This run uses the ASAP7 PDK with modified .lib files. The gates' delay, capacitance and power values were changed, so the results differ from those of the original ASAP7. The other PDK files (.lef, .gds, wire RC) are unchanged.

[config.mk]
export PLATFORM = asap7
export DESIGN_NAME = lc3_console_out
export DESIGN_NICKNAME = d
export VERILOG_FILES = /design/src/rtl/lc3_io_pkg.sv /design/src/rtl/lc3_uart_tx.sv /design/src/rtl/lc3_console_out.sv
export SDC_FILE = /design/constraint.sdc
export NUM_CORES = 1
export LEC_CHECK = 0
export BUFFER_PORTS_ARGS = -buffer_cell BUFx2_ASAP7_75t_R
export CAP_MARGIN = 20
export CORE_MARGIN = 1
export CORE_UTILIZATION = 53
export CORNER = TC
export CTS_CLUSTER_DIAMETER = 50
export DETAILED_ROUTE_END_ITERATION = 12
export PLACE_DENSITY = 0.89
export SLEW_MARGIN = 5
export SYNTH_ARGS = -nofsm -noshare
export SYNTH_HDL_FRONTEND = slang
export SYNTH_SLANG_ARGS = --single-unit
export TC_NLDM_LIB_FILES = /design/modified/asap7sc7p5t_AO_RVT_TT_nldm_211120.lib /design/modified/asap7sc7p5t_INVBUF_RVT_TT_nldm_220122.lib /design/modified/asap7sc7p5t_OA_RVT_TT_nldm_211120.lib /design/modified/asap7sc7p5t_SIMPLE_RVT_TT_nldm_211120.lib /design/modified/asap7sc7p5t_SEQ_RVT_TT_nldm_220123.lib
[constraint.sdc]
# times in ps, capacitances in fF
create_clock -name clock -period 270 [get_ports clock]
set_input_delay 27 -clock clock [delete_from_list [all_inputs] [get_ports clock]]
set_output_delay 27 -clock clock [all_outputs]
set_load 1 [all_outputs]
[src/rtl/lc3_io_pkg.sv]
// Shared definitions for the LC-3 memory-mapped console devices.
// Address map, status-register bit positions and the serializer state type.
package lc3_io_pkg;

   localparam logic [15:0] LC3_KBSR_ADDR = 16'hFE00;
   localparam logic [15:0] LC3_KBDR_ADDR = 16'hFE02;
   localparam logic [15:0] LC3_DSR_ADDR  = 16'hFE04;
   localparam logic [15:0] LC3_DDR_ADDR  = 16'hFE06;

   localparam int DSR_READY_BIT = 15;
   localparam int DSR_OVF_BIT   = 0;

   typedef enum logic [1:0] {
      TX_IDLE  = 2'd0,
      TX_START = 2'd1,
      TX_DATA  = 2'd2,
      TX_STOP  = 2'd3
   } tx_state_e;

endpackage

[src/rtl/lc3_uart_tx.sv]
// 8N1 UART transmitter: a load pulse in IDLE captures a byte and sends one
// frame of exactly 10*CLKS_PER_BIT cycles, LSB first.
module lc3_uart_tx
   import lc3_io_pkg::*;
#(
   parameter int CLKS_PER_BIT = 16
) (
   input  logic       clk,
   input  logic       rst_n,
   input  logic       i_load,
   input  logic [7:0] i_data,
   output logic       o_busy,
   output logic       o_tx
);

   localparam int            BW        = (CLKS_PER_BIT > 1) ? $clog2(CLKS_PER_BIT) : 1;
   localparam logic [BW-1:0] BAUD_LAST = BW'(CLKS_PER_BIT - 1);

   tx_state_e     r_state;
   logic [BW-1:0] r_baud;
   logic [2:0]    r_bit_idx;
   logic [7:0]    r_shift;
   logic          w_baud_done;

   assign w_baud_done = (r_baud == BAUD_LAST);
   assign o_busy      = (r_state != TX_IDLE);

   // NOTE: sequential state uses non-blocking assignments so every register
   // samples the pre-edge values; combinational blocks use blocking ones.
   always_ff @(posedge clk or negedge rst_n) begin
      if (!rst_n) begin
         r_state   <= TX_IDLE;
         r_baud    <= '0;
         r_bit_idx <= '0;
         r_shift   <= '0;
      end else begin
         case (r_state)
            TX_IDLE: begin
               if (i_load) begin
                  r_shift <= i_data;
                  r_baud  <= '0;
                  r_state <= TX_START;
               end
            end
            TX_START: begin
               if (w_baud_done) begin
                  r_baud    <= '0;
                  r_bit_idx <= '0;
                  r_state   <= TX_DATA;
               end else begin
                  r_baud <= r_baud + 1'b1;
               end
            end
            TX_DATA: begin
               if (w_baud_done) begin
                  r_baud  <= '0;
                  r_shift <= {1'b0, r_shift[7:1]};
                  if (r_bit_idx == 3'd7) begin
                     r_state <= TX_STOP;
                  end else begin
                     r_bit_idx <= r_bit_idx + 1'b1;
                  end
               end else begin
                  r_baud <= r_baud + 1'b1;
               end
            end
            TX_STOP: begin
               if (w_baud_done) begin
                  r_baud  <= '0;
                  r_state <= TX_IDLE;
               end else begin
                  r_baud <= r_baud + 1'b1;
               end
            end
            default: r_state <= TX_IDLE;
         endcase
      end
   end

   // Line level decoded straight from state so reset forces the idle level at once.
   always_comb begin
      o_tx = 1'b1;
      case (r_state)
         TX_START: o_tx = 1'b0;
         TX_DATA:  o_tx = r_shift[0];
         default:  o_tx = 1'b1;
      endcase
   end

endmodule

[src/rtl/lc3_console_out.sv]
// LC-3 console display: DDR writes are buffered in a small FIFO and sent out
// over a UART; DSR reports buffer readiness and a sticky overflow flag.
module lc3_console_out
   import lc3_io_pkg::*;
#(
   parameter logic [15:0] DSR_ADDR     = LC3_DSR_ADDR,
   parameter logic [15:0] DDR_ADDR     = LC3_DDR_ADDR,
   parameter int          FIFO_DEPTH   = 4,
   parameter int          CLKS_PER_BIT = 16
) (
   input  logic        clock,
   input  logic        reset_n,
   input  logic        write,
   input  logic        read,
   input  logic [15:0] MAR,
   input  logic [15:0] MDR_in,
   output logic        dev_sel,
   output logic [15:0] dev_rdata,
   output logic        tx,
   output logic        overflow
);

   localparam int          PW      = $clog2(FIFO_DEPTH);
   localparam logic [PW:0] DEPTH_C = (PW + 1)'(FIFO_DEPTH);

   logic [7:0]    r_mem [FIFO_DEPTH];
   logic [PW-1:0] r_wptr;
   logic [PW-1:0] r_rptr;
   logic [PW:0]   r_count;
   logic          r_write_q;
   logic          r_overflow;
   logic [7:0]    r_last_char;

   logic w_push_req;
   logic w_full;
   logic w_pop;
   logic w_push;
   logic w_drop;
   logic w_tx_busy;
   logic w_unused;

   // Reads have no side effects, so the read strobe and the upper data byte are not needed.
   assign w_unused = &{1'b0, read, MDR_in[15:8]};

   assign w_push_req = write & ~r_write_q & (MAR == DDR_ADDR);
   assign w_full     = (r_count == DEPTH_C);
   assign w_pop      = (r_count != '0) & ~w_tx_busy;
   // A pop on the same edge frees a slot, so a write into a full FIFO still lands.
   assign w_push     = w_push_req & (~w_full | w_pop);
   assign w_drop     = w_push_req & w_full & ~w_pop;

   always_ff @(posedge clock or negedge reset_n) begin
      if (!reset_n) begin
         r_wptr      <= '0;
         r_rptr      <= '0;
         r_count     <= '0;
         r_write_q   <= 1'b0;
         r_overflow  <= 1'b0;
         r_last_char <= '0;
      end else begin
         r_write_q <= write;
         if (w_push) begin
            r_wptr      <= r_wptr + 1'b1;
            r_last_char <= MDR_in[7:0];
         end
         if (w_pop) begin
            r_rptr <= r_rptr + 1'b1;
         end
         if (w_drop) begin
            r_overflow <= 1'b1;
         end
         case ({w_push, w_pop})
            2'b10:   r_count <= r_count + 1'b1;
            2'b01:   r_count <= r_count - 1'b1;
            default: r_count <= r_count;
         endcase
      end
   end

   // NOTE: the storage array has no reset; validity is tracked by the pointers
   // and count, so resetting it would only cost logic.
   always_ff @(posedge clock) begin
      if (w_push) begin
         r_mem[r_wptr] <= MDR_in[7:0];
      end
   end

   lc3_uart_tx #(
      .CLKS_PER_BIT (CLKS_PER_BIT)
   ) u_uart_tx (
      .clk    (clock),
      .rst_n  (reset_n),
      .i_load (w_pop),
      .i_data (r_mem[r_rptr]),
      .o_busy (w_tx_busy),
      .o_tx   (tx)
   );

   assign dev_sel  = (MAR == DSR_ADDR) | (MAR == DDR_ADDR);
   assign overflow = r_overflow;

   // NOTE: the default assignment up front keeps this block free of latches.
   always_comb begin
      dev_rdata = '0;
      if (MAR == DSR_ADDR) begin
         dev_rdata[DSR_READY_BIT] = ~w_full;
         dev_rdata[DSR_OVF_BIT]   = r_overflow;
      end else if (MAR == DDR_ADDR) begin
         dev_rdata = {8'h00, r_last_char};
      end
   end

endmodule

[asap7_excerpts/config.mk]
# From asap7/config.mk (excerpt)
# A value set with ?= is a default, which the design's own settings replace.
export DONT_USE_CELLS          = *x1p*_ASAP7* *xp*_ASAP7*
export DONT_USE_CELLS          += SDF* ICG*
export MIN_ROUTING_LAYER       ?= M2
export MIN_CLK_ROUTING_LAYER   ?= M4
export MAX_ROUTING_LAYER       ?= M7
[asap7_excerpts/tech.lef]
# From asap7/lef/asap7_tech_1x_201209.lef (excerpt)
LAYER M1
  TYPE ROUTING ;
  DIRECTION VERTICAL ;
  PITCH 0.036 ;
  WIDTH 0.018 ;
END M1
LAYER M2
  TYPE ROUTING ;
  DIRECTION HORIZONTAL ;
  WIDTH 0.018 ;
  PITCH 0.045 0.036 ;
END M2
LAYER M3
  TYPE ROUTING ;
  DIRECTION VERTICAL ;
  PITCH 0.036 ;
  WIDTH 0.018 ;
END M3
LAYER M4
  TYPE ROUTING ;
  DIRECTION HORIZONTAL ;
  PITCH 0.048 ;
  WIDTH 0.024 ;
END M4
LAYER M5
  TYPE ROUTING ;
  DIRECTION VERTICAL ;
  PITCH 0.048 ;
  WIDTH 0.024 ;
END M5
LAYER M6
  TYPE ROUTING ;
  DIRECTION HORIZONTAL ;
  PITCH 0.064 ;
  WIDTH 0.032 ;
END M6
LAYER M7
  TYPE ROUTING ;
  DIRECTION VERTICAL ;
  PITCH 0.064 ;
  WIDTH 0.032 ;
  TYPE ROUTING ;
  DIRECTION VERTICAL ;
END M7
# From asap7/lef/asap7sc7p5t_28_R_1x_220121a.lef (excerpt)
SITE asap7sc7p5t
  CLASS CORE ;
  SIZE 0.054 BY 0.270 ;
END asap7sc7p5t
[asap7_excerpts/setRC.tcl]
# From asap7/setRC.tcl (excerpt)
# Resistance in kohm and capacitance in fF, per um of wire. Final timing uses extracted values instead.
set_layer_rc -layer M2 -resistance 4.62311E-02 -capacitance 1.84542E-01
set_layer_rc -layer M3 -resistance 3.63251E-02 -capacitance 1.53955E-01
set_layer_rc -layer M4 -resistance 2.03083E-02 -capacitance 1.89434E-01
set_layer_rc -layer M5 -resistance 1.93005E-02 -capacitance 1.71593E-01
set_layer_rc -layer M6 -resistance 1.18619E-02 -capacitance 1.76146E-01
set_layer_rc -layer M7 -resistance 1.25311E-02 -capacitance 1.47030E-01
set_wire_rc -signal -resistance 3.23151E-02 -capacitance 1.73323E-01
set_wire_rc -clock -resistance 5.13971E-02 -capacitance 1.44549E-01
[asap7_excerpts/modified/cells.lib]
/* Modified .lib (not the original ASAP7 values) */
/* Excerpt of the modified library that the flow read. It holds, for a selection of cell families,
   the type with the most total area after synthesis of the first run. It also covers part of the
   worst setup path after synthesis of the first run. Some of that path's arcs have their delay
   table, with only the index points near the path's slews and loads. The other tables are samples,
   cut to their first index points. All files have the units and conditions of the first. Other
   cells, attributes and tables are omitted. */
/* /design/modified/asap7sc7p5t_AO_RVT_TT_nldm_211120.lib (modified) */
library (asap7sc7p5t_AO_RVT_TT_nldm_211120) {
  delay_model : table_lookup;
  capacitive_load_unit (1,ff);
  leakage_power_unit : "1pW";
  time_unit : "1ps";
  voltage_unit : "1V";
  nom_voltage : 0.7;
  lu_table_template (delay_template_7x7_x1) {
    variable_1 : input_net_transition;
    variable_2 : total_output_net_capacitance;
  }
  power_lut_template (power_template_7x7_x1) {
    variable_1 : input_transition_time;
    variable_2 : total_output_net_capacitance;
  }
  cell (AO21x1_ASAP7_75t_R) {
    area : 0.08748;
    leakage_power () {
      value : 87.3598;
    }
    pin (Y) {
      direction : output;
      function : "(A1 * A2) + (B)";
      internal_power () {
        related_pin : "B";
        when : "(!A1 * !A2)";
        rise_power (power_template_7x7_x1) {
          index_1 ("5, 10");
          index_2 ("0.72, 1.44");
          values ( \
            "0.0929862, 0.0967159", \
            "0.089159, 0.092678" \
          );
        }
      }
    }
    pin (A1) {
      direction : input;
      capacitance : 0.606067;
      rise_capacitance : 0.606067;
      fall_capacitance : 0.596752;
    }
    pin (A2) {
      direction : input;
      capacitance : 0.621322;
      rise_capacitance : 0.621322;
      fall_capacitance : 0.620875;
    }
    pin (B) {
      direction : input;
      capacitance : 0.622103;
      rise_capacitance : 0.615316;
      fall_capacitance : 0.622103;
    }
  }
  cell (AO21x2_ASAP7_75t_R) {
    area : 0.10206;
    pin (Y) {
      direction : output;
      function : "(A1 * A2) + (B)";
      timing () {
        related_pin : "A2";
        timing_sense : positive_unate;
        timing_type : combinational;
        cell_rise (delay_template_7x7_x1) {
          index_1 ("40, 80, 160");
          index_2 ("1.44, 2.88, 5.76");
          values ( \
            "36.88, 41.4061, 49.1914", \
            "45.4744, 50.0817, 57.9379", \
            "56.9557, 61.8407, 69.8451" \
          );
        }
        cell_fall (delay_template_7x7_x1) {
          index_1 ("10, 20, 40");
          index_2 ("1.44, 2.88");
          values ( \
            "30.4467, 34.6819", \
            "34.1632, 38.3833", \
            "41.4203, 45.6256" \
          );
        }
      }
    }
    pin (A1) {
      direction : input;
      capacitance : 0.60641;
      rise_capacitance : 0.60641;
      fall_capacitance : 0.598155;
    }
    pin (A2) {
      direction : input;
      capacitance : 0.623262;
      rise_capacitance : 0.623262;
      fall_capacitance : 0.622824;
    }
    pin (B) {
      direction : input;
      capacitance : 0.623966;
      rise_capacitance : 0.616075;
      fall_capacitance : 0.623966;
    }
  }
}
/* /design/modified/asap7sc7p5t_INVBUF_RVT_TT_nldm_220122.lib (modified) */
library (asap7sc7p5t_INVBUF_RVT_TT_nldm_211120) {
  lu_table_template (delay_template_7x7_x1) {
    variable_1 : input_net_transition;
    variable_2 : total_output_net_capacitance;
  }
  cell (BUFx12f_ASAP7_75t_R) {
    area : 0.26244;
    leakage_power () {
      value : 319.233;
    }
    pin (Y) {
      direction : output;
      function : "A";
      timing () {
        related_pin : "A";
        timing_sense : positive_unate;
        timing_type : combinational;
        cell_fall (delay_template_7x7_x1) {
          index_1 ("5, 10, 20, 40");
          index_2 ("5.76, 11.52, 23.04");
          values ( \
            "18.366, 21.0334, 25.4829", \
            "20.4772, 23.1518, 27.6232", \
            "24.4334, 27.0982, 31.5386", \
            "31.1753, 33.9281, 38.4913" \
          );
        }
      }
    }
    pin (A) {
      direction : input;
      capacitance : 2.22574;
      rise_capacitance : 2.22574;
      fall_capacitance : 2.22434;
    }
  }
  cell (INVx1_ASAP7_75t_R) {
    area : 0.04374;
    leakage_power () {
      value : 32.7416;
    }
    pin (Y) {
      direction : output;
      function : "!A";
      timing () {
        related_pin : "A";
        timing_sense : negative_unate;
        timing_type : combinational;
        cell_rise (delay_template_7x7_x1) {
          index_1 ("5, 10, 20");
          index_2 ("0.72, 1.44, 2.88");
          values ( \
            "9.04837, 12.892, 20.4039", \
            "11.3962, 15.2168, 22.6799", \
            "15.1871, 20.0019, 27.7256" \
          );
        }
      }
    }
    pin (A) {
      direction : input;
      capacitance : 0.694319;
      rise_capacitance : 0.694319;
      fall_capacitance : 0.694005;
    }
  }
}
/* /design/modified/asap7sc7p5t_OA_RVT_TT_nldm_211120.lib (modified) */
library (asap7sc7p5t_OA_RVT_TT_nldm_211120) {
  lu_table_template (delay_template_7x7_x1) {
    variable_1 : input_net_transition;
    variable_2 : total_output_net_capacitance;
  }
  power_lut_template (power_template_7x7_x1) {
    variable_1 : input_transition_time;
    variable_2 : total_output_net_capacitance;
  }
  cell (OA211x2_ASAP7_75t_R) {
    area : 0.11664;
    leakage_power () {
      value : 106.159;
    }
    pin (Y) {
      direction : output;
      function : "(A1 * B * C) + (A2 * B * C)";
      timing () {
        related_pin : "A1";
        timing_sense : positive_unate;
        timing_type : combinational;
        cell_rise (delay_template_7x7_x1) {
          index_1 ("5, 10");
          index_2 ("1.44, 2.88");
          values ( \
            "23.9653, 27.7792", \
            "25.2488, 29.0676" \
          );
        }
      }
      internal_power () {
        related_pin : "C";
        when : "(!A1 * A2 * B)";
        rise_power (power_template_7x7_x1) {
          index_1 ("5, 10, 20");
          index_2 ("1.44, 2.88, 5.76");
          values ( \
            "0.213468, 0.220479, 0.229438", \
            "0.211232, 0.218402, 0.227976", \
            "0.209639, 0.216259, 0.225258" \
          );
        }
      }
    }
    pin (A1) {
      direction : input;
      capacitance : 0.614996;
      rise_capacitance : 0.608735;
      fall_capacitance : 0.614996;
    }
    pin (A2) {
      direction : input;
      capacitance : 0.651304;
      rise_capacitance : 0.65098;
      fall_capacitance : 0.651304;
    }
    pin (B) {
      direction : input;
      capacitance : 0.496203;
      rise_capacitance : 0.496203;
      fall_capacitance : 0.488312;
    }
    pin (C) {
      direction : input;
      capacitance : 0.509612;
      rise_capacitance : 0.509612;
      fall_capacitance : 0.498779;
    }
  }
}
/* /design/modified/asap7sc7p5t_SIMPLE_RVT_TT_nldm_211120.lib (modified) */
library (asap7sc7p5t_SIMPLE_RVT_TT_nldm_211120) {
  lu_table_template (delay_template_7x7_x1) {
    variable_1 : input_net_transition;
    variable_2 : total_output_net_capacitance;
  }
  cell (AND2x2_ASAP7_75t_R) {
    area : 0.08748;
    leakage_power () {
      value : 67.4037;
    }
    pin (Y) {
      direction : output;
      function : "(A * B)";
    }
    pin (A) {
      direction : input;
      capacitance : 0.468826;
      rise_capacitance : 0.468826;
      fall_capacitance : 0.456;
    }
    pin (B) {
      direction : input;
      capacitance : 0.510532;
      rise_capacitance : 0.510244;
      fall_capacitance : 0.510532;
    }
  }
  cell (AND5x2_ASAP7_75t_R) {
    area : 0.2916;
    pin (Y) {
      direction : output;
      function : "(A * B * C * D * E)";
      timing () {
        related_pin : "D";
        timing_sense : positive_unate;
        timing_type : combinational;
        cell_fall (delay_template_7x7_x1) {
          index_1 ("10, 20");
          index_2 ("5.76, 11.52, 23.04");
          values ( \
            "34.0137, 43.3168, 61.0841", \
            "37.2846, 46.5765, 64.3524" \
          );
        }
      }
    }
    pin (A) {
      direction : input;
      capacitance : 0.967493;
      rise_capacitance : 0.961813;
      fall_capacitance : 0.967493;
    }
    pin (B) {
      direction : input;
      capacitance : 0.920502;
      rise_capacitance : 0.920502;
      fall_capacitance : 0.887386;
    }
    pin (C) {
      direction : input;
      capacitance : 0.948483;
      rise_capacitance : 0.948483;
      fall_capacitance : 0.914729;
    }
    pin (D) {
      direction : input;
      capacitance : 0.919189;
      rise_capacitance : 0.919189;
      fall_capacitance : 0.87948;
    }
    pin (E) {
      direction : input;
      capacitance : 0.906886;
      rise_capacitance : 0.906886;
      fall_capacitance : 0.86873;
    }
  }
  cell (NAND2x1_ASAP7_75t_R) {
    area : 0.08748;
    leakage_power () {
      value : 36.4942;
    }
    pin (Y) {
      direction : output;
      function : "(!A) + (!B)";
    }
    pin (A) {
      direction : input;
      capacitance : 1.0595;
      rise_capacitance : 1.0595;
      fall_capacitance : 1.02075;
    }
    pin (B) {
      direction : input;
      capacitance : 1.05965;
      rise_capacitance : 1.05806;
      fall_capacitance : 1.05965;
    }
  }
  cell (NAND2x2_ASAP7_75t_R) {
    area : 0.1458;
    pin (Y) {
      direction : output;
      function : "(!A) + (!B)";
      timing () {
        related_pin : "A";
        timing_sense : negative_unate;
        timing_type : combinational;
        cell_rise (delay_template_7x7_x1) {
          index_1 ("10, 20, 40");
          index_2 ("1.44, 2.88, 5.76");
          values ( \
            "17.1621, 21.4446, 29.8727", \
            "22.3739, 26.7267, 35.0863", \
            "30.3023, 36.1553, 45.8831" \
          );
        }
      }
    }
    pin (A) {
      direction : input;
      capacitance : 2.05659;
      rise_capacitance : 2.05659;
      fall_capacitance : 1.97687;
    }
    pin (B) {
      direction : input;
      capacitance : 2.18229;
      rise_capacitance : 2.18081;
      fall_capacitance : 2.18229;
    }
  }
  cell (NOR2x1_ASAP7_75t_R) {
    area : 0.08748;
    leakage_power () {
      value : 32.0045;
    }
    pin (Y) {
      direction : output;
      function : "(!A * !B)";
      timing () {
        related_pin : "A";
        timing_sense : negative_unate;
        timing_type : combinational;
        cell_rise (delay_template_7x7_x1) {
          index_1 ("5, 10, 20");
          index_2 ("0.72, 1.44, 2.88");
          values ( \
            "8.35653, 10.8827, 15.8593", \
            "9.71036, 12.2565, 17.2589", \
            "11.8598, 14.693, 19.7223" \
          );
        }
      }
    }
    pin (A) {
      direction : input;
      capacitance : 1.02139;
      rise_capacitance : 0.983018;
      fall_capacitance : 1.02139;
    }
    pin (B) {
      direction : input;
      capacitance : 1.03752;
      rise_capacitance : 1.03752;
      fall_capacitance : 1.035;
    }
  }
  cell (OR2x2_ASAP7_75t_R) {
    area : 0.08748;
    pin (Y) {
      direction : output;
      function : "(A) + (B)";
      timing () {
        related_pin : "B";
        timing_sense : positive_unate;
        timing_type : combinational;
        cell_fall (delay_template_7x7_x1) {
          index_1 ("5, 10, 20");
          index_2 ("1.44, 2.88");
          values ( \
            "18.4196, 21.2059", \
            "19.5199, 22.2932", \
            "22.1306, 24.9043" \
          );
        }
      }
    }
    pin (A) {
      direction : input;
      capacitance : 0.526986;
      rise_capacitance : 0.515276;
      fall_capacitance : 0.526986;
    }
    pin (B) {
      direction : input;
      capacitance : 0.541595;
      rise_capacitance : 0.541595;
      fall_capacitance : 0.540341;
    }
  }
  cell (OR3x1_ASAP7_75t_R) {
    area : 0.08748;
    leakage_power () {
      value : 34.5753;
    }
    pin (Y) {
      direction : output;
      function : "(A) + (B) + (C)";
    }
    pin (A) {
      direction : input;
      capacitance : 0.615169;
      rise_capacitance : 0.615169;
      fall_capacitance : 0.612988;
    }
    pin (B) {
      direction : input;
      capacitance : 0.575184;
      rise_capacitance : 0.563413;
      fall_capacitance : 0.575184;
    }
    pin (C) {
      direction : input;
      capacitance : 0.575482;
      rise_capacitance : 0.562612;
      fall_capacitance : 0.575482;
    }
  }
  cell (TIEHIx1_ASAP7_75t_R) {
    area : 0.04374;
    leakage_power () {
      value : 0.517331;
    }
    pin (H) {
      direction : output;
      function : "1";
    }
  }
  cell (XNOR2x2_ASAP7_75t_R) {
    area : 0.16038;
    leakage_power () {
      value : 125.365;
    }
    pin (Y) {
      direction : output;
      function : "(A * B) + (!A * !B)";
      timing () {
        related_pin : "A";
        timing_sense : positive_unate;
        timing_type : combinational;
        when : "B";
        cell_rise (delay_template_7x7_x1) {
          index_1 ("5, 10");
          index_2 ("1.44, 2.88");
          values ( \
            "18.769, 21.9366", \
            "19.7586, 22.9258" \
          );
        }
      }
    }
    pin (A) {
      direction : input;
      capacitance : 1.04074;
      rise_capacitance : 1.03618;
      fall_capacitance : 1.04074;
    }
    pin (B) {
      direction : input;
      capacitance : 1.00617;
      rise_capacitance : 1.00617;
      fall_capacitance : 0.894274;
    }
  }
}
/* /design/modified/asap7sc7p5t_SEQ_RVT_TT_nldm_220123.lib (modified) */
library (asap7sc7p5t_SEQ_RVT_TT_nldm_220123) {
  lu_table_template (delay_template_7x7) {
    variable_1 : input_net_transition;
    variable_2 : total_output_net_capacitance;
  }
  power_lut_template (passive_power_template_7x1) {
    variable_1 : input_transition_time;
  }
  cell (DFFASRHQNx1_ASAP7_75t_R) {
    area : 0.37908;
    leakage_power () {
      value : 112.536;
    }
    pin (QN) {
      direction : output;
      function : "IQN";
      timing () {
        related_pin : "CLK";
        timing_sense : non_unate;
        timing_type : rising_edge;
        cell_fall (delay_template_7x7) {
          index_1 ("5, 10");
          index_2 ("0.72, 1.44, 2.88");
          values ( \
            "43.4225, 48.2504, 55.7894", \
            "44.8431, 49.6821, 57.2247" \
          );
        }
      }
    }
    pin (CLK) {
      direction : input;
      capacitance : 0.444383;
      rise_capacitance : 0.444383;
      fall_capacitance : 0.442652;
      internal_power () {
        when : "(!D * !RESETN * !SETN * !QN)";
        rise_power (passive_power_template_7x1) {
          index_1 ("5, 10, 20");
          values ( \
            "0.38717, 0.382957, 0.375881" \
          );
        }
      }
    }
    pin (D) {
      direction : input;
      capacitance : 0.539212;
      rise_capacitance : 0.539212;
      fall_capacitance : 0.536405;
    }
    pin (RESETN) {
      direction : input;
      capacitance : 0.710198;
      rise_capacitance : 0.710198;
      fall_capacitance : 0.707831;
    }
    pin (SETN) {
      direction : input;
      capacitance : 1.03627;
      rise_capacitance : 1.03415;
      fall_capacitance : 1.03627;
    }
    ff (IQN,IQNN) {
      clear : "!SETN";
      clocked_on : "CLK";
      next_state : "!D";
      preset : "!RESETN";
    }
  }
}
Results with the modified .lib:
Cells and area after synthesis of the first run, for the excerpt's cell types
Cells by type: DFFASRHQNx1 (number 34, area of all instances 12.889 um^2); AO21x1 (number 47, area of all instances 4.112 um^2); OA211x2 (number 29, area of all instances 3.383 um^2); INVx1 (number 59, area of all instances 2.581 um^2); NAND2x1 (number 26, area of all instances 2.274 um^2); BUFx12f (number 7, area of all instances 1.837 um^2); NOR2x1 (number 20, area of all instances 1.750 um^2); AND2x2 (number 14, area of all instances 1.225 um^2); OR3x1 (number 13, area of all instances 1.137 um^2); NAND2x2 (number 7, area of all instances 1.021 um^2); AO21x2 (number 9, area of all instances 0.919 um^2); XNOR2x2 (number 3, area of all instances 0.481 um^2); OR2x2 (number 4, area of all instances 0.350 um^2); AND5x2 (number 1, area of all instances 0.292 um^2); TIEHIx1 (number 1, area of all instances 0.044 um^2); other types (24) (number 127, area of all instances 19.246 um^2); total (number 401, area of all instances 53.538 um^2).

Cell delays on the worst setup path before layout of the first run
OpenSTA, ideal clock, no wires.

Path type: reg2reg. Clock arrival at the launching flip-flop: 0.0 ps.

Arcs: DFFASRHQNx1 (arc CLK->QN, edges rise->fall, slew at the input 0.0 ps, fanout 1, output load 2.22 fF, arc delay 50.9 ps); BUFx12f (arc A->Y, edges fall->fall, slew at the input 27.7 ps, fanout 10, output load 8.45 fF, arc delay 28.3 ps); AO21x2 (arc A2->Y, edges fall->fall, slew at the input 12.2 ps, fanout 3, output load 2.06 fF, arc delay 33.1 ps); OR2x2 (arc B->Y, edges fall->fall, slew at the input 16.8 ps, fanout 3, output load 2.36 fF, arc delay 23.1 ps); AND5x2 (arc D->Y, edges fall->fall, slew at the input 11.6 ps, fanout 1, output load 2.22 fF, arc delay 28.8 ps); BUFx12f (arc A->Y, edges fall->fall, slew at the input 12.7 ps, fanout 9, output load 19.23 fF, arc delay 27.2 ps); NAND2x2 (arc A->Y, edges fall->rise, slew at the input 19.3 ps, fanout 9, output load 5.50 fF, arc delay 34.0 ps); AO21x2 (arc A2->Y, edges rise->rise, slew at the input 50.0 ps, fanout 1, output load 0.54 fF, arc delay 36.2 ps).

Arrival: 261.6 ps. Required time: 253.2 ps. Setup slack: -8.4 ps.

Results with the modified .lib:
==> flow_metrics.env, run 1 <==
export IMPL_run_status="finished, violations left"
export IMPL_violations="setup timing"
export IMPL_floorplan_core_area_um2=97.1
export IMPL_net_switching_power_w=0.000128
export IMPL_rr_worst_depth=6
export IMPL_postSynthAreaPerCell_um2=0.134
export IMPL_vdd_ir_drop_max_uv=4800
export IMPL_drt_antenna_violating_nets=0
export IMPL_m2_length_um=338
export IMPL_cts_htree_levels=3
export IMPL_drc=0
export IMPL_power_clock_fraction=0.443
export IMPL_drt_pass1_iterations=4
export IMPL_synthesis_instances=401
export IMPL_floorplan_die_area_um2=145
export IMPL_critical_path_reg2reg_startpoint="r_count[0]"
export IMPL_largest_net_degree_at_the_start_of_global_routing=35
export IMPL_fmax_mhz=3670
export IMPL_synth_largest_area_cell="DFFASRHQNx1"
export IMPL_ios=55
export IMPL_std_cell_rows=36
export IMPL_area_delta_synth_final_pct=18.5
export IMPL_vias_per_cell=6.74
export IMPL_power_report_internal_total_w=0.000553
export IMPL_finalPower_w=0.000681
export IMPL_cap_violations=0
export IMPL_global_route_wire_length_before_repair_mm=1.67
export IMPL_detailroute_wirelength_m3_um=551
export IMPL_timing_final_ws_setup_ps=-2.33
export IMPL_final_core_utilization=0.654
export IMPL_cts_tree="done"
export IMPL_clock_sinks=66
export IMPL_grt_overflow_total=0
export IMPL_yosysTopAreaCellShare=0.241
export IMPL_period_needed_ps=272
export IMPL_globalRouteTotalUtil=0.0870
export IMPL_most_frequent_standard_cell_in_the_layout_excluding_fill_and_tap_cells="BUFx2"
export IMPL_initial_utilization=0.551
export IMPL_synth_area_um2=53.5
export IMPL_asyncSetResetFlopFracSynth=0.515
export IMPL_filler_cell_count=456
export IMPL_antenna_cells=0
export IMPL_wire_per_inst_um=1.75
export IMPL_layout_cells_most_common_list="BUFx2 (66), INVx1 (59), AO21x1 (47)"
export IMPL_place_detailed_instances=545
export IMPL_min_period_over_period=1.01
export IMPL_critPathCaptureType="register"
export IMPL_critPathLaunchType="register"
export IMPL_hold_violations=0
export IMPL_yosysWarnings=1
export IMPL_power_density_cell_area_nw_per_um2=10700
export IMPL_die_x_um=12.1
export IMPL_slew_limit_headroom=0.458
export IMPL_final_layout_size_suffix_gt1_frac=0.406
export IMPL_worstPathArrival_ps=331
export IMPL_port_buffer_count=38
export IMPL_cp_required_ps=329
export IMPL_rsz0062_at_grt="yes"
export IMPL_final_setup_skew_ps=6.95
export IMPL_tightest_slew_ps=174
export IMPL_max_clock_path_buffers=2
export IMPL_die_y_um=12.1
export IMPL_dpl_instance_area_um2=58.9
export IMPL_final_area_um2=63.5
export IMPL_share_seq_of_total_power=0.506
export IMPL_synth_seq_cells=66
export IMPL_synth_top_cells_by_area="DFFASRHQNx1 (24%), DFFHQNx1 (17%), AO21x1 (7.7%)"
export IMPL_routed_wirelength_mm=1.03
export IMPL_clkTransAtPathRegs_ps=40
export IMPL_clock_root_buffer="BUFx2"
export IMPL_worstSetupPathType="reg -> reg"
export IMPL_setup_violations=6
export IMPL_tritoncts_num_buffers=9
export IMPL_slew_viol_final=0
export IMPL_dominantRegCellSynth="DFFASRHQNx1"
export IMPL_comb_power_share=0.051
export IMPL_detailroute_wirelength_m4_um=83
export IMPL_layout_nets=546
export IMPL_cp_max_fo=28
export IMPL_globalplace_congestion=0.555
export IMPL_dp_hpwl_um=754
export IMPL_final_setup_tns_ps=-8.83
export IMPL_num_vias=3957
export IMPL_critical_path_startpoint="r_count[0]"
export IMPL_library_cells_used_by_synthesis=39
export IMPL_worst_skew_pair_late_latency_ps=74
export IMPL_synth_seq_area_share=0.415
export IMPL_p_leak_nw=31.9
export IMPL_layout_cells_non_filler=587
export IMPL_first_global_vias=3731
export IMPL_drt_initial_drc_count=69
export IMPL_holdCritPathClass="in -> async"
export IMPL_sw_frac_of_total=0.187
==> flip-flops by register name, indices dropped and copies added, names as in the netlist <==
register             flops
overflow                 1
r_count                  3
r_last_char              8
r_mem                   32
r_rptr                   2
r_wptr                   2
r_write_q                1
u_uart_tx.r_baud         4
u_uart_tx.r_bit_idx      3
u_uart_tx.r_shift        8
u_uart_tx.r_state        2
==> Yosys cell counts (7+ instances only) <==
cell type and number:
AND2x2 14, AND3x1 11, AND4x1 8, AO21x1 47, AO21x2 9, BUFx12f 7, BUFx2 15, DFFASRHQNx1 34
DFFHQNx1 32, INVx1 59, NAND2x1 26, NAND2x2 7, NOR2x1 20, OA211x2 29, OA21x2 29, OAI21x1 7
OR3x1 13
==> cells by family (layout without fill, tap and decap cells) <==
group / after synthesis / count (layout) / synth area share
buffers and inverters: 89 / 163 / 0.117
AO/OA/AOI/OAI: 128 / 128 / 0.252
XOR/XNOR: 4 / 4 / 0.0120
flip-flops: 66 / 66 / 0.415
other: 2 / 41 / 0.00163
AND/OR/NAND/NOR: 112 / 113 / 0.203
==> power groups by stage <==
stage / clock network (W) / registers, W / logic [W]
detailed placement: 0 / 0.000360 / 0.0000261
floorplan: 0 / 0.000359 / 0.0000118
global placement: 0 / 0.000359 / 0.0000257
CTS: 0.000301 / 0.000344 / 0.0000310
global route: 0.000313 / 0.000344 / 0.0000361
finish: 0.000302 / 0.000344 / 0.0000346
==> worst paths after layout <==
kind	endpoint	slack, ps
min	r_write_q	4
max reg2reg	r_wptr[1]	-2
min in group clock	r_count[0]	19
max in group asynchronous	u_uart_tx.r_shift[1]	226
max	r_wptr[1]	-2
min reg2reg	u_uart_tx.r_shift[7]	50
==> layout make-up <==
class	instances	area [um^2]	share of cell area
timing repair buffer	86	7.30	0.115
tap	72	2.10	0.0331
tie	41	1.79	0.0283
inverter	61	2.73	0.0430
sequential	66	22.2	0.350
clock buffer	11	1.53	0.0241
clock inverter	5	0.350	0.00551
multi-input combinational	245	25.4	0.401
==> layer usage <==
metal  GRT usage  vias to the layer above  share of wire
M7             0                        -              0
M6             0                        0              0
M5        0.0407                        0          0.054
M4        0.0204                       58          0.081
M3         0.184                      250           0.54
M2         0.178                     2133           0.33
M1             -                     1516              -
==> per-stage QoR <==
step / worst slack [ps] / hold WS [ps]
6_report: -2.33 / 4.28
5_1_grt: -8.26 / 6.43
4_1_cts: -0.945 / 0.271
3_5_place_dp: -12.3 / 41.5
3_3_place_gp: -4.87 / 41.5
2_1_floorplan: 0.753 / 9.44
==> repair_timing <==
item,4_1_cts,5_1_grt
resized for setup,5,6
hold buffers,12,8
setup buffers,4,1
pin swaps,4,9
endpoints found under the hold margin,67,23
gates cloned,1,0
endpoints found under the setup margin,32,47
==> critical path, stage by stage (launching register included) <==
cell         delay [ps]
DFFASRHQNx1          67
NAND2x2              32
OR2x2                25
AND5x2               39
BUFx10               40
AO21x1               30
AND2x2               18
(Power assumes the default switching activity.)
==> run 2: changes to the inputs <==
Settings changed: GPL_TIMING_DRIVEN set to 1, PLACE_DENSITY 0.89 to 0.79.
Results with the modified .lib:
==> run 2 against run 1 <==
  * The run now ends clean
  * Via count is 3.4% lower
  * Clock power is 21% lower
  * Cell count is 0.34% higher
  * Highest routed layer unchanged
  * Worst hold slack better by 2.1 ps
  * Die area stayed put
  * Global-route usage is 0.49 points lower
  * Largest power group unchanged
  * Non-clock buffer count is 2 higher
==> flow_metrics.env, run 2 (synthesis gave the netlist of run 1 again) <==
export IMPL_slew_viol_final=0
export IMPL_setup_violations=0
export IMPL_run_status="complete, no violations"
export IMPL_rsz0062_at_grt="yes"
export IMPL_worst_skew_pair_late_latency_ps=73
export IMPL_clock_root_buffer="BUFx2"
export IMPL_drt_pass1_iterations=3
export IMPL_m2_length_um=371
export IMPL_wire_per_inst_um=1.65
export IMPL_power_density_cell_area_nw_per_um2=9780
export IMPL_regToRegEndpoint="r_mem[1][4]"
export IMPL_globalplace_congestion=0.529
export IMPL_tightest_slew_ps=172
export IMPL_fmax_mhz=3760
export IMPL_critical_path_startpoint="u_uart_tx.r_state[1]"
export IMPL_die_y_um=12.1
export IMPL_timing_hold_ws_ps=6.42
export IMPL_max_clock_path_buffers=2
export IMPL_grt_overflow_total=0
export IMPL_most_frequent_standard_cell_in_the_layout_excluding_fill_and_tap_cells="BUFx2"
export IMPL_tritoncts_num_buffers=9
export IMPL_floorplan_core_area_um2=97.1
export IMPL_die_x_um=12.1
export IMPL_globalRouteTotalUtil=0.0820
export IMPL_drt_antenna_violating_nets=0
export IMPL_vias_per_cell=6.49
export IMPL_largest_register_ffs=32
export IMPL_final_setup_skew_ps=7.38
export IMPL_routed_wirelength_um=970
export IMPL_period_needed_ps=266
export IMPL_cts_tree="done"
export IMPL_layout_nets=548
export IMPL_initial_utilization=0.551
export IMPL_ios=55
export IMPL_detailroute_wirelength_m4_um=83
export IMPL_std_cell_rows=36
export IMPL_drt_initial_drc_count=41
export IMPL_cap_violations=0
export IMPL_num_vias=3822
export IMPL_first_global_vias=3692
export IMPL_critPathCaptureType="register"
export IMPL_worstPathArrival_ps=326
export IMPL_detailroute_wirelength_m3_um=479
export IMPL_layout_cells_most_common_list="BUFx2 (66), INVx1 (58), AO21x1 (46)"
export IMPL_critical_path_reg2reg_startpoint="u_uart_tx.r_state[1]"
export IMPL_holdCritPathClass="in -> async"
export IMPL_top_register="r_mem"
export IMPL_area_delta_synth_final_pct=18.0
export IMPL_cp_max_fo=10
export IMPL_final_setup_tns_ps=0
export IMPL_cts_htree_levels=3
export IMPL_critPathLaunchType="register"
export IMPL_dp_hpwl_um=714
export IMPL_port_buffer_count=38
export IMPL_vdd_ir_drop_max_uv=5260
export IMPL_antenna_cells=0
export IMPL_final_core_utilization=0.651
export IMPL_largest_net_degree_at_the_start_of_global_routing=35
export IMPL_place_detailed_instances=547
export IMPL_rr_worst_depth=6
export IMPL_rrSetupSlack_ps=4
export IMPL_dr_max_layer_used="M5"
export IMPL_layout_cells_non_filler=589
export IMPL_reg_top3="r_mem (32), r_last_char (8), u_uart_tx.r_shift (8)"
export IMPL_clock_sinks=66
export IMPL_clkTransAtPathRegs_ps=38
export IMPL_hold_violations=0
export IMPL_p_leak_nw=31.7
export IMPL_worstSetupPathType="reg -> reg"
export IMPL_slew_limit_headroom=0.462
export IMPL_final_layout_size_suffix_gt1_frac=0.410
export IMPL_global_route_wire_length_before_repair_mm=1.60
export IMPL_floorplan_die_area_um2=145
export IMPL_cp_required_ps=330
export IMPL_drc=0
export IMPL_min_period_over_period=0.984
run 2: where the power goes:
| part | leakage, nW | switching (W) | internal (W) | total, W |
|---|---|---|---|---|
| sequential | 4.95 | 0.000000239 | 0.000344 | 0.000344 |
| combinational | 26.0 | 0.0000163 | 0.0000181 | 0.0000344 |
| clock | 0.797 | 0.000110 | 0.000129 | 0.000239 |
run 2: worst max-delay path: stages, from the launching register on:
cell         delay [ps]
DFFASRHQNx1          65
AO21x2               39
OR2x2                22
AND5x2               28
BUFx12f              29
NAND2x2              36
OA21x2               30
run 2: final cells by class:
| cell class | instances | area (um^2) |
|---|---|---|
| tie | 41 | 1.79 |
| sequential | 66 | 22.2 |
| clock inverter | 6 | 0.423 |
| timing repair buffer | 88 | 7.36 |
| fill | 469 | 33.9 |
| clock buffer | 10 | 1.09 |
| inverter | 61 | 2.74 |
| multi-input combinational | 245 | 25.4 |
| tap | 72 | 2.10 |
run 2: worst max path at each step:
stage / endpoint / slack (ps) / depth (start not counted)
floorplan: r_mem[3][0] / 0.8 / 7
global placement: r_mem[1][3] / -9 / 7
detailed placement: r_mem[2][3] / -11 / 7
CTS: dev_rdata[15] / 0.5 / 4
global route: dev_rdata[15] / -4 / 4
finish: r_mem[1][4] / 4 / 6
run 2: metal layers:
layer	up-vias	track usage
M4	40	0.0204
M5	0	0.0311
M1	1520	-
M7	-	0
M3	201	0.164
M6	0	0
M2	2061	0.185
run 2: metrics by stage:
| stage | worst slack (ps) | area (um^2) | power (W) |
|---|---|---|---|
| 2_1_floorplan | 0.753 | 55.2 | 0.000371 |
| 3_3_place_gp | -8.61 | 59.0 | 0.000385 |
| 3_5_place_dp | -11.3 | 59.0 | 0.000386 |
| 4_1_cts | 0.471 | 62.0 | 0.000615 |
| 5_1_grt | -4.26 | 63.2 | 0.000628 |
| 6_report | 4.20 | 63.2 | 0.000618 |
run 2: repair_timing:
action,4_1_cts,5_1_grt
gates cloned,0,1
hold endpoints to repair,67,17
hold buffers,14,6
resized for setup,2,9
pin swaps,2,6
endpoints found under the setup margin,10,29
setup buffers,2,3
==> run 3: changes to the inputs <==
Settings changed: CELL_PAD_IN_SITES_DETAIL_PLACEMENT set to 1, CELL_PAD_IN_SITES_GLOBAL_PLACEMENT set to 2, CORE_UTILIZATION 53 to 35, PLACE_DENSITY 0.79 to unset, PLACE_DENSITY_LB_ADDON set to 0.1.
Results with the modified .lib:
==> run 3 against run 2 <==
  * Cell count grew 3.2%
  * Largest power group unchanged
  * Sequential share of layout area shrank 0.76 points
  * Final area grew 2.2%
  * Critical endpoint is now tx
  * Largest cell class unchanged
  * Routed wire length grew 10%
==> flow_metrics.env, run 3 (synthesis gave the netlist of run 1 again) <==
export IMPL_final_setup_skew_ps=4.61
export IMPL_crit_path_max_incr_delay_ps=53
export IMPL_detailroute_wirelength_m4_um=47
export IMPL_drt_initial_drc_count=127
export IMPL_run_status="complete, no violations"
export IMPL_area_of_the_multi_input_gates_um2=25.7
export IMPL_final_core_utilization=0.432
export IMPL_routed_wirelength_mm=1.07
export IMPL_initial_utilization=0.358
export IMPL_min_period_over_period=0.996
export IMPL_slew_viol_final=0
export IMPL_min_from="MDR_in[5]"
export IMPL_critPathCaptureType="output port"
export IMPL_drt_pass1_iterations=2
export IMPL_critPathMostFrequentCell="BUFx3"
export IMPL_first_global_vias=3675
export IMPL_rsz0062_at_grt="yes"
export IMPL_largest_net_degree_at_the_start_of_global_routing=35
export IMPL_p_leak_nw=32.9
export IMPL_m2_length_um=512
export IMPL_clock_root_buffer="BUFx4"
export IMPL_worstSetupPathType="reg -> out"
export IMPL_final_layout_size_suffix_gt1_frac=0.417
export IMPL_filler_cell_count=968
export IMPL_timing_critical_path_slowest_stage_cell="DFFASRHQNx1"
export IMPL_port_buffer_count=38
export IMPL_holdCritPathClass="in -> reg"
export IMPL_hold_violations=0
export IMPL_register_area_um2=22.2
export IMPL_tritoncts_num_buffers=9
export IMPL_rrSetupSlack_ps=6
export IMPL_drc=0
export IMPL_cp_top_family="buffers and inverters"
export IMPL_ios=55
export IMPL_floorplan_die_area_um2=206
export IMPL_reg_top3="r_mem (32), r_last_char (8), u_uart_tx.r_shift (8)"
export IMPL_cts_tree="done"
export IMPL_vdd_ir_drop_max_uv=2670
export IMPL_power_density_cell_area_nw_per_um2=9770
export IMPL_tightest_slew_ps=179
export IMPL_critical_path_startpoint="u_uart_tx.r_state[0]"
export IMPL_clock_sinks=66
export IMPL_power_clock_fraction=0.401
export IMPL_crit_chain="BUFx3, BUFx6f, INVx4, OR3x1, OA21x2, BUFx3"
export IMPL_global_route_wire_length_before_repair_mm=1.73
export IMPL_grt_overflow_total=0
export IMPL_top_register="r_mem"
export IMPL_timing_final_ws_setup_ps=0.960
export IMPL_area_delta_synth_final_pct=20.6
export IMPL_power_report_internal_total_w=0.000514
export IMPL_worstPathArrival_ps=242
export IMPL_die_x_um=14.4
export IMPL_layout_cells_most_common_list="INVx1 (58), BUFx2 (50), AO21x1 (46)"
export IMPL_slew_limit_headroom=0.441
export IMPL_cp_num_buf_inv=4
export IMPL_final_setup_tns_ps=0
export IMPL_cp_max_fo=3
export IMPL_dp_hpwl_um=779
export IMPL_cts_htree_levels=3
export IMPL_most_frequent_standard_cell_in_the_layout_excluding_fill_and_tap_cells="INVx1"
export IMPL_fmax_mhz=3720
export IMPL_clkTransAtPathRegs_ps=24
export IMPL_std_cell_rows=45
export IMPL_net_switching_power_w=0.000117
export IMPL_globalRouteTotalUtil=0.0649
export IMPL_globalplace_congestion=0.514
export IMPL_detailroute_wirelength_m3_um=474
export IMPL_largest_register_ffs=32
export IMPL_period_needed_ps=269
export IMPL_cp_required_ps=243
export IMPL_setup_violations=0
export IMPL_antenna_cells=0
export IMPL_place_worst_setup_slack_ps=-17.3
export IMPL_critPathLaunchType="register"
export IMPL_critical_path_reg2reg_startpoint="u_uart_tx.r_state[1]"
export IMPL_cap_violations=0
export IMPL_share_seq_of_total_power=0.548
export IMPL_max_clock_path_buffers=2
export IMPL_die_y_um=14.4
export IMPL_floorplan_core_area_um2=150
export IMPL_comb_power_share=0.050
export IMPL_drt_antenna_violating_nets=0
export IMPL_vias_per_cell=6.17
export IMPL_worst_skew_pair_late_latency_ps=71
export IMPL_sw_frac_of_total=0.185
export IMPL_num_vias=3753
export IMPL_wire_per_inst_um=1.76
export IMPL_layout_nets=549
## run 3: cell types whose count changed in the layout (fill, tap and decap cells not counted), moves of 3 or more
cell and delta:
NAND2x2 +3, BUFx3 +6, NAND2x1 -3, BUFx6f +5
BUFx2 -16, BUFx4 +11, INVx2 -3
## run 3: worst paths after layout
path,to,depth (start not counted)
setup reg to reg,r_mem[2][6],6
min in group asynchronous,r_write_q,2
setup / recovery,tx,6
hold / removal,r_mem[0][5],3
max in group asynchronous,u_uart_tx.r_shift[4],2
hold reg to reg,u_uart_tx.r_shift[7],1
## run 3: timing repair
item | CTS | global route
hold buffers | 11 | 1
gates cloned | 1 | 1
endpoints found under the setup margin | 30 | 42
resized for setup | 8 | 15
pin swaps | 5 | 12
hold endpoints to repair | 57 | 1
setup buffers | 2 | 7
## run 3: power by group through the flow
stage / combinational [W] / clock, W / sequential, W
after floorplan: 0.0000118 / 0 / 0.000359
after global placement: 0.0000268 / 0 / 0.000359
after detailed placement: 0.0000269 / 0 / 0.000359
after CTS: 0.0000314 / 0.000259 / 0.000346
after global routing: 0.0000338 / 0.000268 / 0.000346
final: 0.0000318 / 0.000253 / 0.000346
## run 3: final cells by class
class	instances	share of cell area
multi-input combinational	245	0.398
inverter	61	0.0427
timing repair buffer	89	0.124
clock buffer	14	0.0217
clock inverter	2	0.00203
tap	90	0.0406
sequential	66	0.344
tie	41	0.0278
## run 3: layer usage
layer,part of all wire,vias up,global-route usage
M3,0.44,98,0.116
M6,0,0,0
M5,0.032,0,0.0234
M1,-,1522,-
M2,0.48,2095,0.158
M4,0.044,38,0.0204
M7,0,-,0
## run 3: through the flow
step | cell area, um^2 | hold slack (ps) | power, W | std cells
2_1_floorplan | 55.2 | 9.44 | 0.000371 | 440
3_3_place_gp | 60.2 | 40.6 | 0.000386 | 570
3_5_place_dp | 60.2 | 40.7 | 0.000386 | 570
4_1_cts | 63.5 | 1.60 | 0.000636 | 600
5_1_grt | 64.6 | 3.96 | 0.000647 | 608
6_report | 64.6 | 9.08 | 0.000631 | 608
## run 3: worst min-delay path: stages
cell and delay (ps):
BUFx2 17, BUFx2 26, OA21x2 23
